==> src/rtl/pipeline_pkg.sv <==
// Shared definitions for the pipeline controller: state encodings, stage-control
// bundle, and the decode from the selected hazard condition to stage controls.
package pipeline_pkg;

  localparam int REG_W                  = 5;
  localparam int TIMEOUT_CYCLES_DEFAULT = 255;

  localparam logic [1:0] ST_RUN        = 2'd0;
  localparam logic [1:0] ST_LOAD_STALL = 2'd1;
  localparam logic [1:0] ST_MEM_WAIT   = 2'd2;
  localparam logic [1:0] ST_REDIRECT   = 2'd3;

  localparam int PERF_N     = 2;
  localparam int PERF_STALL = 0;
  localparam int PERF_FLUSH = 1;

  typedef struct packed {
    logic pc_en;
    logic if_id_en;
    logic if_id_flush;
    logic id_ex_en;
    logic id_ex_flush;
    logic ex_mem_en;
    logic ex_mem_flush;
    logic mem_wb_en;
    logic mem_wb_flush;
  } stage_ctrl_t;

  // Reset drives every enable and every flush so the whole pipeline is cleared.
  localparam stage_ctrl_t CTRL_CLEAR = '1;

  function automatic stage_ctrl_t stage_ctrl(input logic [1:0] cond);
    stage_ctrl_t c;
    c = '{pc_en: 1'b1, if_id_en: 1'b1, if_id_flush: 1'b0,
          id_ex_en: 1'b1, id_ex_flush: 1'b0,
          ex_mem_en: 1'b1, ex_mem_flush: 1'b0,
          mem_wb_en: 1'b1, mem_wb_flush: 1'b0};
    case (cond)
      ST_MEM_WAIT: begin
        // Everything up to MEM holds; WB receives a bubble.
        c.pc_en        = 1'b0;
        c.if_id_en     = 1'b0;
        c.id_ex_en     = 1'b0;
        c.ex_mem_en    = 1'b0;
        c.mem_wb_flush = 1'b1;
      end
      ST_REDIRECT: begin
        c.if_id_flush = 1'b1;
        c.id_ex_flush = 1'b1;
      end
      ST_LOAD_STALL: begin
        // Hold PC and IF/ID, inject a bubble into EX behind the load.
        c.pc_en       = 1'b0;
        c.if_id_en    = 1'b0;
        c.id_ex_flush = 1'b1;
      end
      default: ;
    endcase
    return c;
  endfunction

endpackage

==> src/rtl/hazard_detect.sv <==
// Load-use hazard compare between the ID-stage sources and the load in EX.
module hazard_detect
  import pipeline_pkg::*;
(
  input  logic [REG_W-1:0] id_rs1,
  input  logic [REG_W-1:0] id_rs2,
  input  logic             id_uses_rs1,
  input  logic             id_uses_rs2,
  input  logic             ex_wb_load,
  input  logic [REG_W-1:0] ex_wb_rd,
  output logic             load_use
);

  logic [REG_W-1:0] src [2];
  logic [1:0]       uses;
  logic [1:0]       match;

  assign src[0]  = id_rs1;
  assign src[1]  = id_rs2;
  assign uses[0] = id_uses_rs1;
  assign uses[1] = id_uses_rs2;

  genvar gi;
  for (gi = 0; gi < 2; gi++) begin : g_src
    assign match[gi] = uses[gi] & (src[gi] == ex_wb_rd);
  end

  // x0 is hardwired zero, so a load targeting it never creates a dependency.
  assign load_use = ex_wb_load & (ex_wb_rd != '0) & (|match);

endmodule

==> src/rtl/pipeline_ctrl.sv <==
// Pipeline stage controller: prioritised stall/flush decode, state tracking,
// data-memory wait timeout and saturating performance counters.
module pipeline_ctrl
  import pipeline_pkg::*;
#(
  parameter int TIMEOUT_CYCLES = TIMEOUT_CYCLES_DEFAULT
) (
  input  logic             clk,
  input  logic             rst,
  input  logic [REG_W-1:0] id_rs1,
  input  logic [REG_W-1:0] id_rs2,
  input  logic             id_uses_rs1,
  input  logic             id_uses_rs2,
  input  logic             ex_wb_load,
  input  logic [REG_W-1:0] ex_wb_rd,
  input  logic             ex_redirect,
  input  logic             mem_access,
  input  logic             mem_ready,
  input  logic             perf_clr,
  output logic             pc_en,
  output logic             if_id_en,
  output logic             if_id_flush,
  output logic             id_ex_en,
  output logic             id_ex_flush,
  output logic             ex_mem_en,
  output logic             ex_mem_flush,
  output logic             mem_wb_en,
  output logic             mem_wb_flush,
  output logic [1:0]       state,
  output logic             mem_timeout,
  output logic [31:0]      stall_cycles,
  output logic [31:0]      flush_events
);

  localparam int WAIT_W = ($clog2(TIMEOUT_CYCLES + 1) > 8) ? $clog2(TIMEOUT_CYCLES + 1) : 8;

  logic              load_use;
  logic              mem_stall;
  logic [1:0]        state_reg, state_next;
  stage_ctrl_t       ctrl;
  logic [WAIT_W-1:0] wait_cnt_reg, wait_cnt_next;
  logic              mem_timeout_reg, mem_timeout_next;
  logic [PERF_N-1:0] perf_inc;
  logic [31:0]       perf_cnt [PERF_N];

  hazard_detect u_hazard (
    .id_rs1      (id_rs1),
    .id_rs2      (id_rs2),
    .id_uses_rs1 (id_uses_rs1),
    .id_uses_rs2 (id_uses_rs2),
    .ex_wb_load  (ex_wb_load),
    .ex_wb_rd    (ex_wb_rd),
    .load_use    (load_use)
  );

  assign mem_stall = mem_access & ~mem_ready;

  // A redirect under a memory stall is simply deferred: EX is held, so the
  // redirect stays asserted until the stall releases and then wins.
  always_comb begin
    state_next = ST_RUN;
    if (mem_stall)        state_next = ST_MEM_WAIT;
    else if (ex_redirect) state_next = ST_REDIRECT;
    else if (load_use)    state_next = ST_LOAD_STALL;
  end

  assign ctrl = rst ? CTRL_CLEAR : stage_ctrl(state_next);

  assign pc_en        = ctrl.pc_en;
  assign if_id_en     = ctrl.if_id_en;
  assign if_id_flush  = ctrl.if_id_flush;
  assign id_ex_en     = ctrl.id_ex_en;
  assign id_ex_flush  = ctrl.id_ex_flush;
  assign ex_mem_en    = ctrl.ex_mem_en;
  assign ex_mem_flush = ctrl.ex_mem_flush;
  assign mem_wb_en    = ctrl.mem_wb_en;
  assign mem_wb_flush = ctrl.mem_wb_flush;

  always_ff @(posedge clk) begin
    if (rst) state_reg <= ST_RUN;
    else     state_reg <= state_next;
  end

  always_comb begin
    wait_cnt_next = '0;
    if (mem_stall)
      wait_cnt_next = (&wait_cnt_reg) ? wait_cnt_reg : wait_cnt_reg + WAIT_W'(1);
  end

  // Sticky: only reset may clear it, perf_clr deliberately leaves it alone.
  assign mem_timeout_next = mem_timeout_reg |
                            (mem_stall & (wait_cnt_next >= WAIT_W'(TIMEOUT_CYCLES)));

  always_ff @(posedge clk) begin
    if (rst) begin
      wait_cnt_reg    <= '0;
      mem_timeout_reg <= 1'b0;
    end else begin
      wait_cnt_reg    <= wait_cnt_next;
      mem_timeout_reg <= mem_timeout_next;
    end
  end

  assign perf_inc[PERF_STALL] = ~ctrl.pc_en;
  assign perf_inc[PERF_FLUSH] = ctrl.if_id_flush;

  genvar gi;
  for (gi = 0; gi < PERF_N; gi++) begin : g_perf
    logic [31:0] cnt_reg;

    always_ff @(posedge clk) begin
      if (rst || perf_clr)
        cnt_reg <= '0;
      else if (perf_inc[gi] && (cnt_reg != '1))
        cnt_reg <= cnt_reg + 32'd1;
    end

    assign perf_cnt[gi] = cnt_reg;
  end

  assign state        = state_reg;
  assign mem_timeout  = mem_timeout_reg;
  assign stall_cycles = perf_cnt[PERF_STALL];
  assign flush_events = perf_cnt[PERF_FLUSH];

endmodule

==> config.mk <==
export PLATFORM = ihp-sg13g2
export DESIGN_NAME = pipeline_ctrl
export DESIGN_NICKNAME = d
export VERILOG_FILES = /design/src/rtl/pipeline_pkg.sv /design/src/rtl/hazard_detect.sv /design/src/rtl/pipeline_ctrl.sv
export SDC_FILE = /design/constraint.sdc
export NUM_CORES = 1
export LEC_CHECK = 0
export BUFFER_PORTS_ARGS = -buffer_cell sg13g2_buf_2
export CAP_MARGIN = 20
export CELL_PAD_IN_SITES_DETAIL_PLACEMENT = 1
export CELL_PAD_IN_SITES_GLOBAL_PLACEMENT = 1
export CORE_MARGIN = 25
export CORE_UTILIZATION = 45
export DETAILED_ROUTE_END_ITERATION = 10
export GPL_ROUTABILITY_DRIVEN = 0
export PLACE_DENSITY = 0.82
export SKIP_LAST_GASP = 1
export SLEW_MARGIN = 20
export SYNTH_ARGS = -nofsm -noshare
export SYNTH_HDL_FRONTEND = slang
export SYNTH_SLANG_ARGS = --single-unit
==> constraint.sdc <==
create_clock -name clk -period 3.35 [get_ports clk]
set_input_delay 0.335 -clock clk [delete_from_list [all_inputs] [get_ports clk]]
set_output_delay 0.335 -clock clk [all_outputs]
set_load 0.03 [all_outputs]
==> results.yml, run 1 <==
status:
  status: "finished with violations"
  violations: "fanout limit"
worst_setup_path:
  reg2reg_from: "flush_events[22]$_SDFFE_PP0P_"
  cp_top_family: "simple AND/OR/NAND/NOR gates"
  critPathCaptureType: "flop"
  crit_start: "flush_events[22]$_SDFFE_PP0P_"
  cp-start-kind: "flop"
  slowest_delay_ps: 460
  path_max_fanout: 6
  worst_ep_required_time_ps: 3560
  crit_top_cell: "nand4_1"
  crit_type: "flop to flop"
  cp_num_buf_inv: 1
  crit_path_cell_trace: "nand4_1 -> nor4_1 -> nand4_1 -> buf_1 -> nand3_1 -> xor2_1 -> nor2_1"
  worst_path_max_delay_cell: "nor4_1"
  reg2reg_slack_ps: 1400
  crit_arrival_ps: 2160
power_and_ir_drop:
  power_density_mw_per_mm2: 204
  leakagePower_nw: 435
  vdd_drop_max_v: 0.00327
yosys:
  yosysTopAreaCellShare_pct: 47.9
  ys_top_cells_by_count: "75 x dfrbpq_1, 58 x nor2_1, 34 x a21oi_1"
  synth_most_common_cell: "dfrbpq_1"
  synth_compound_area_share_pct: 8.38
  yosysTopAreaCell: "dfrbpq_1"
  synth-simple-area-share_pct: 27.7
  ys_top_cells_by_area: "dfrbpq_1 48%, nor2_1 5.5%, xor2_1 5.5%"
  ys_warn_count: 1
  syn_avg_cell_area_sq_um: 16.4
  syn_inst: 467
  synth-xor-area-share_pct: 8.14
  yosysSeqAreaShare_pct: 47.9
  synthFlopType: "dfrbpq_1"
  syn_area_sq_mm: 0.00766
  synth_seq_cells: 75
  ys_types: 39
  synth_comb_area_leader: "simple AND/OR/NAND/NOR gates"
  muxShareOfSynthArea_pct: 1.66
global_routing:
  track_usage_pct: 6.86
  grt_max_degree: 17
  gr-total-overflow: 0
  grt_pass1_vias: 3929
  antenna_found_initial: 0
  grt_pass1_wl_mm: 26.1
routing:
  wl_mm: 16.3
  vias: 3624
  via_per_inst: 5.61
  wire_per_inst_um: 25.3
  drt_first_pass_iters: 4
  drcViolationCount: 0
  drtAntennaViolNets: 0
  drt_iter0_drc: 191
clock_tree:
  cts-root-buf: "buf_4"
  ctsHoldBuffers: 0
  cts_tree: "built"
  htreeDepth: 4
  clkTransAtPathRegs_ps: 30
  clock_latency_ps: 330
  cts_buffers: 17
  ctsResizeCount: 0
  cts_setup_buffers: 0
  cts_sinks: 75
  cts_buffer_depth: 2
cells_and_area:
  drive_above_1_share_pct: 19.5
  layout.cells.non_filler: 646
  fin_util_pct: 55.8
  syn2layout_area_growth_pct: 21.3
  antenna_cells: 0
  nets: 667
flow_run:
  cap_violations: 0
sta:
  drv_fanout: 1
  worst_pin_slew_ps: 486
  hold_violations: 0
  setup-tns-final_ps: 0
  holdWs_ps: 146
  slew_viol_final: 0
  period_share_pct: 58.2
  maxSlewHeadroom_pct: 80.6
  rsz0062_at_grt: "false"
  finalSetupViolations: 0
  fin_skew_ps: 4.22
  fmax_mhz: 513
  period_minus_slack_ps: 1950
  fin_ws_ps: 1400
floorplanning:
  core_sq_mm: 0.0167
  start_util_pct: 46.0
  rows: 34
  io_pins: 100
  die_height_um: 181
  die-area_sq_mm: 0.0326
  tap_cells: 0
  fp.dieW_um: 181
placed_design:
  post-place-cells: 624
  hpwl_mm: 13.3
  pre_cts_ws_ps: 1400
  port_buffers: 98
worst_hold_path:
  hp-class: "input port to flop"
  hp-start: "rst"
## area by class of cell
cell class                      count  area, sq um
Clock buffer                       17          392
Clock inverter                      5         27.2
Fill cell                        1154         7360
Inverter                           22          127
Multi-Input combinational cell    336         3510
Sequential cell                    75         3670
Tie cell                           76          552
Timing Repair Buffer              115         1010
## final timing paths
check,endpoint,depth (start not counted)
setup / recovery,flush_events[8]$_SDFFE_PP0P_,7
hold / removal,state[1]$_SDFF_PP0_,2
setup reg to reg,flush_events[8]$_SDFFE_PP0P_,7
hold reg to reg,mem_timeout$_SDFF_PP0_,2
## cell families (layout without fill, tap and decap cells)
kind of cell,Yosys count,count (layout)
xor gates and xnor gates,43,43
other,1,76
buffers and inverters,55,159
DFF,75,75
muxes,7,7
and+or+nand+nor,220,220
AOI/OAI and AO/OA,66,66
## metal layers
metal / part of all wire, % / wire (um) / vias up / GRT usage, %
Metal5: 0 / 0 / - / 0
Metal4: 1.1 / 173 / 0 / 0.0405
Metal3: 45 / 7370 / 30 / 10.9
Metal2: 54 / 8790 / 1637 / 17.2
Metal1: - / - / 1957 / -
## cells in the final DEF, fill, tap and decap left out, types with 4 or more instances in the layout
master / n
a21o_1: 8
a21oi_1: 34
and2_1: 13
and3_1: 4
and4_1: 10
buf_1: 17
buf_2: 98
buf_8: 16
dfrbpq_1: 75
inv_1: 25
mux2_1: 7
nand2_1: 24
nand3_1: 31
nand3b_1: 9
nand4_1: 22
nor2_1: 58
nor3_1: 8
nor4_1: 11
o21ai_1: 20
or2_1: 5
or3_1: 11
tiehi: 76
xnor2_1: 14
xor2_1: 29
## report_power, final
group          internal, mW  switching, mW  total [mW]
combinational        0.0232         0.0485      0.0718
clock                 0.364          0.242       0.607
sequential             1.21        0.00178        1.22
## stage by stage
stage	area [sq um]	power (mW)
2_1_floorplan	8210	1.27
4_1_cts	9300	1.91
3_5_place_dp	8880	1.30
6_report	9300	1.89
5_1_grt	9300	1.96
3_3_place_gp	8880	1.30
(Power assumes the default switching activity.)
==> run 2, diff against run 1 <==
--- a/config.mk
+++ b/config.mk
@@ -10,10 +10,10 @@
 export CELL_PAD_IN_SITES_DETAIL_PLACEMENT = 1
 export CELL_PAD_IN_SITES_GLOBAL_PLACEMENT = 1
 export CORE_MARGIN = 25
-export CORE_UTILIZATION = 45
+export CORE_UTILIZATION = 44
 export DETAILED_ROUTE_END_ITERATION = 10
 export GPL_ROUTABILITY_DRIVEN = 0
-export PLACE_DENSITY = 0.82
+export PLACE_DENSITY = 0.8
 export SKIP_LAST_GASP = 1
 export SLEW_MARGIN = 20
 export SYNTH_ARGS = -nofsm -noshare
==> constraint.sdc (replaced) <==
create_clock -name clk -period 1.8 [get_ports clk]
set_input_delay 0.18 -clock clk [delete_from_list [all_inputs] [get_ports clk]]
set_output_delay 0.18 -clock clk [all_outputs]
set_load 0.03 [all_outputs]
==> run 2 against run 1 <==
- the run still ends with fanout limit unresolved
- combinational power grew 91%
- total power grew 87%
- global-route usage grew 0.38 points
- sequential share of layout area shrank 0.44 points
- non-clock buffer count grew 14
- clock power grew 88%
- cell count grew 2.2%
- routed wire length grew 7.2%
- setup slack lost 1300 ps
- fmax grew 16%
- highest routed layer is now Metal5
- sequential power grew 85%
==> results.yml, run 2 (same netlist as run 1, synthesis figures left out) <==
power_and_ir_drop:
  sw_frac_of_total_pct: 15.7
  leakagePower_nw: 437
  comb_power_share_pct: 3.9
  power_density_mw_per_mm2: 376
  power_switching_mw: 0.554
  vdd_drop_max_v: 0.0128
  seqPwrFrac_pct: 64.0
  intPower_mw: 2.98
  clkPwrFrac_pct: 32.1
sta:
  maxSlewHeadroom_pct: 77.7
  finalSetupViolations: 0
  setup-tns-final_ps: 0
  hold_violations: 0
  slew_viol_final: 0
  fin_skew_ps: 7.67
  period_share_pct: 93.6
  period_minus_slack_ps: 1680
  rsz0062_at_grt: "false"
  worst_pin_slew_ps: 559
  fmax_mhz: 594
  drv_fanout: 1
  holdWs_ps: 47.9
routing:
  drtAntennaViolNets: 0
  wl_mm: 17.5
  drt_first_pass_iters: 4
  drt_iter0_drc: 177
  via_per_inst: 5.64
  vias: 3725
  wire_per_inst_um: 26.5
  drcViolationCount: 0
floorplanning:
  die_height_um: 182
  rows: 34
  core_sq_mm: 0.0169
  fp.dieW_um: 182
  tap_cells: 0
  die-area_sq_mm: 0.0331
  start_util_pct: 45.3
  io_pins: 100
cells_and_area:
  multiInputGateArea_sq_mm: 0.00352
  layout.cells.most_common: "buf_2"
  drive_above_1_share_pct: 19.4
  num-fill-cells: 1196
  syn2layout_area_growth_pct: 22.7
  antenna_cells: 0
  register_area_sq_mm: 0.00367
  final_cell_mix: "99 x buf_2, 76 x tiehi, 75 x dfrbpq_1, 58 x nor2_1, 34 x a21oi_1"
  nets: 681
worst_setup_path:
  crit_path_cell_trace: "and4_2 -> and4_1 -> and4_1 -> or3_2 -> buf_1 -> o21ai_1 -> a21oi_1"
  worst_path_max_delay_cell: "and4_1"
  crit_top_cell: "and4_1"
  crit_arrival_ps: 1890
  crit_type: "flop to flop"
  worst_ep_required_time_ps: 2010
  cp_top_family: "simple AND/OR/NAND/NOR gates"
  slowest_delay_ps: 280
  cp_num_buf_inv: 1
  path_max_fanout: 8
  cp-start-kind: "flop"
  critPathCaptureType: "flop"
clock_tree:
  cts_sinks: 75
  htreeDepth: 4
  cts_buffer_depth: 2
  ctsHoldBuffers: 0
  cts_buffers: 17
  clock_latency_ps: 340
  cts-root-buf: "buf_4"
  clkTransAtPathRegs_ps: 30
  cts_tree: "built"
global_routing:
  track_usage_pct: 7.25
  grt_pass1_wl_mm: 27.5
  grt_max_degree: 17
  grt_pass1_vias: 4000
  gr-total-overflow: 0
  antenna_found_initial: 0
status:
  violations: "fanout limit"
  status: "finished with violations"
placed_design:
  port_buffers: 98
  hpwl_mm: 14.2
flow_run:
  cap_violations: 0
worst_hold_path:
  hp-class: "input port to flop"
## run 2: cell type report
cell class	count	share of cell area (%)
repair buffers	129	11.9
tie cells	76	5.87
inverters	22	1.35
flip-flops and latches	75	39.1
multi-input cells	336	37.4
clock inverters	5	0.289
clock buffers	17	4.17
## run 2: worst min-delay path, cell delays in order
cell	delay, ps
buf_2	90
inv_1	40
a21oi_1	50
## run 2: path summary, 6_finish.rpt
| path | start | to | slack (ps) | depth (start not counted) |
|---|---|---|---|---|
| max | stall_cycles[3]$_SDFFE_PP0P_ | stall_cycles[3]$_SDFFE_PP0P_ | 120 | 7 |
| min reg2reg | mem_timeout$_SDFF_PP0_ | mem_timeout$_SDFF_PP0_ | 310 | 2 |
| min | ex_redirect | state[1]$_SDFF_PP0_ | 50 | 3 |
| max reg2reg | stall_cycles[3]$_SDFFE_PP0P_ | stall_cycles[3]$_SDFFE_PP0P_ | 120 | 7 |
## run 2: power by group through the flow
stage | sequential [mW] | combinational (mW) | clock (mW)
3_5_place_dp | 2.29 | 0.135 | 0
5_1_grt | 2.26 | 0.154 | 1.23
2_1_floorplan | 2.29 | 0.0812 | 0
4_1_cts | 2.26 | 0.135 | 1.17
3_3_place_gp | 2.29 | 0.130 | 0
6_report | 2.26 | 0.137 | 1.14
## run 2: timing repair
item                       in CTS  in global routing
gates resized for setup         0                  1
setup buffers                   0                  2
setup endpoints to repair       0                  4
## run 2: metal layers
layer / vias to the layer above / global-route usage (%) / wire length (um)
Metal4: 2 / 0 / 220
Metal2: 1696 / 18.6 / 9650
Metal1: 1980 / - / -
Metal5: - / 0 / 34
Metal3: 47 / 11.2 / 7600
## run 2: stage by stage
stage / cells / area, sq um / setup slack, ps / util, % / power, mW
2_1_floorplan: 542 / 8210 / 202 / - / 2.37
3_3_place_gp: 636 / 8970 / 164 / 53.0 / 2.42
3_5_place_dp: 636 / 8970 / 74.6 / 53.0 / 2.42
4_1_cts: 658 / 9390 / 52.6 / 55.5 / 3.56
5_1_grt: 660 / 9400 / 14.2 / 55.6 / 3.65
6_report: 660 / 9400 / 116 / 55.6 / 3.54
==> run 3, diff against run 2 <==
--- a/config.mk
+++ b/config.mk
@@ -11,8 +11,11 @@
 export CELL_PAD_IN_SITES_GLOBAL_PLACEMENT = 1
 export CORE_MARGIN = 25
 export CORE_UTILIZATION = 44
+export CTS_BUF_LIST = sg13g2_buf_16
+export CTS_CLUSTER_SIZE = 6
 export DETAILED_ROUTE_END_ITERATION = 10
 export GPL_ROUTABILITY_DRIVEN = 0
+export GPL_TIMING_DRIVEN = 0
 export PLACE_DENSITY = 0.8
 export SKIP_LAST_GASP = 1
 export SLEW_MARGIN = 20
==> run 3 against run 2 <==
- the flow still finishes with violations (fanout limit)
- core utilization rose by 4.4 points
- clock skew rose by 3.5 ps
- total power rose by 23%
- via count rose by 1.5%
- combinational power rose by 11%
- cell area rose by 8.0%
- worst hold slack improved by 120 ps
- sequential share of layout area fell by 2.9 points
==> results.yml, run 3 (same netlist as run 1, synthesis figures left out) <==
status:
  status: "finished with violations"
  violations: "fanout limit"
clock_tree:
  cts-root-buf: "buf_16"
  ctsHoldBuffers: 0
  clkTransAtPathRegs_ps: 20
  cts_buffers: 17
  cts_sinks: 75
  clock_latency_ps: 220
  cts_buffer_depth: 2
  cts_tree: "built"
  htreeDepth: 4
worst_hold_path:
  hp-class: "input port to flop"
worst_setup_path:
  crit_type: "input port to output pin"
  crit_arrival_ps: 1500
  cp-start-kind: "input port"
  critPathCaptureType: "output pin"
  path_max_fanout: 8
  worst_ep_required_time_ps: 1620
routing:
  wl_mm: 17.7
  vias: 3782
  via_per_inst: 5.51
  drt_iter0_drc: 183
  drt_first_pass_iters: 4
  wire_per_inst_um: 25.8
  drtAntennaViolNets: 0
  drcViolationCount: 0
cells_and_area:
  syn2layout_area_growth_pct: 32.5
  antenna_cells: 0
  final_cell_mix: "106 x buf_2, 76 x tiehi, 74 x dfrbpq_1, 58 x nor2_1, 40 x buf_1"
  design_area_sq_mm: 0.0102
  drive_above_1_share_pct: 21.7
  layout.cells.most_common: "buf_2"
  fin_util_pct: 60.1
  nets: 708
  layout.cells.non_filler: 687
  num-fill-cells: 1153
sta:
  finalSetupViolations: 0
  fmax_mhz: 597
  worst_pin_slew_ps: 388
  period_share_pct: 93.1
  slew_viol_final: 0
  fin_skew_ps: 11.2
  hold_violations: 0
  rsz0062_at_grt: "false"
  maxSlewHeadroom_pct: 84.5
  drv_fanout: 1
  fin_ws_ps: 125
  period_minus_slack_ps: 1680
power_and_ir_drop:
  power_density_mw_per_mm2: 429
  vdd_drop_max_v: 0.00546
  finalPower_mw: 4.36
  leakagePower_nw: 408
placed_design:
  hpwl_mm: 14.0
  post_dp_cell_area_sq_mm: 0.00919
  port_buffers: 97
  pre_cts_ws_ps: -143
  post-place-cells: 653
global_routing:
  antenna_found_initial: 0
  grt_pass1_wl_mm: 27.8
  grt_pass1_vias: 4055
  track_usage_pct: 7.29
  gr-total-overflow: 0
  grt_max_degree: 17
flow_run:
  cap_violations: 0
floorplanning:
  fp.dieW_um: 182
  rows: 34
  die_height_um: 182
  io_pins: 100
  tap_cells: 0
  core_sq_mm: 0.0169
  start_util_pct: 45.3
  die-area_sq_mm: 0.0331
## run 3: cell count changes in the layout (fill, tap and decap cells not counted)
| cell | delta |
|---|---|
| buf_2 | +7 |
| buf_8 | -10 |
| buf_4 | +3 |
| nor4_2 | +3 |
| buf_1 | +10 |
| dfrbpq_1 | -1 |
| buf_16 | +17 |
| dfrbpq_2 | +1 |
| nor4_1 | -3 |
## run 3: repair_timing
| item | CTS | global route |
|---|---|---|
| pin swaps | 1 | 6 |
| setup buffers | 1 | 12 |
| resized for setup | 2 | 11 |
| setup endpoints to repair | 7 | 16 |
## run 3: per-stage QoR
stage	hold slack (ps)	TNS (ps)
floorplan	280	0
global placement	282	0
detailed placement	296	-1020
CTS	160	-12.4
global route	173	0
finish	168	0
## run 3: layout make-up
class	count	area, sq um	area share [%]
sequential	75	3680	36.2
multi-input combinational	336	3550	35.0
timing repair buffer	124	1110	11.0
clock buffer	17	771	7.59
tie	76	552	5.43
buffer	32	339	3.34
inverter	22	127	1.25
clock inverter	5	27.2	0.268
## run 3: routing by layer
metal   vias up  track usage [%]  wire (um)
Metal1     2040                -          -
Metal2     1721             18.7       9970
Metal3       21             11.3       7660
Metal4        0                0        102
Metal5        -                0          0
## run 3: power breakdown
part	switching [mW]	total, mW	internal (mW)
combinational	0.0986	0.152	0.0534
clock	0.571	1.94	1.37
sequential	0.00306	2.27	2.27
## run 3: worst paths after layout
path,startpoint,to,slack (ps),cells after the start
worst max-delay path,ex_wb_rd[3],pc_en,120,12
worst max register to register,stall_cycles[0]$_SDFFE_PP0P_,stall_cycles[6]$_SDFFE_PP0P_,170,12
worst min-delay path,rst,mem_timeout$_SDFF_PP0_,170,3
worst min register to register,mem_timeout$_SDFF_PP0_,mem_timeout$_SDFF_PP0_,300,2
## run 3: critical path, cell delays in order
cell     delay, ps
buf_2           80
xor2_1         110
nor4_2         180
a22oi_1        140
o21ai_1        110
buf_2          110
buf_4          120
buf_2          100
buf_2          130
inv_1           60
buf_1           70
buf_2          110
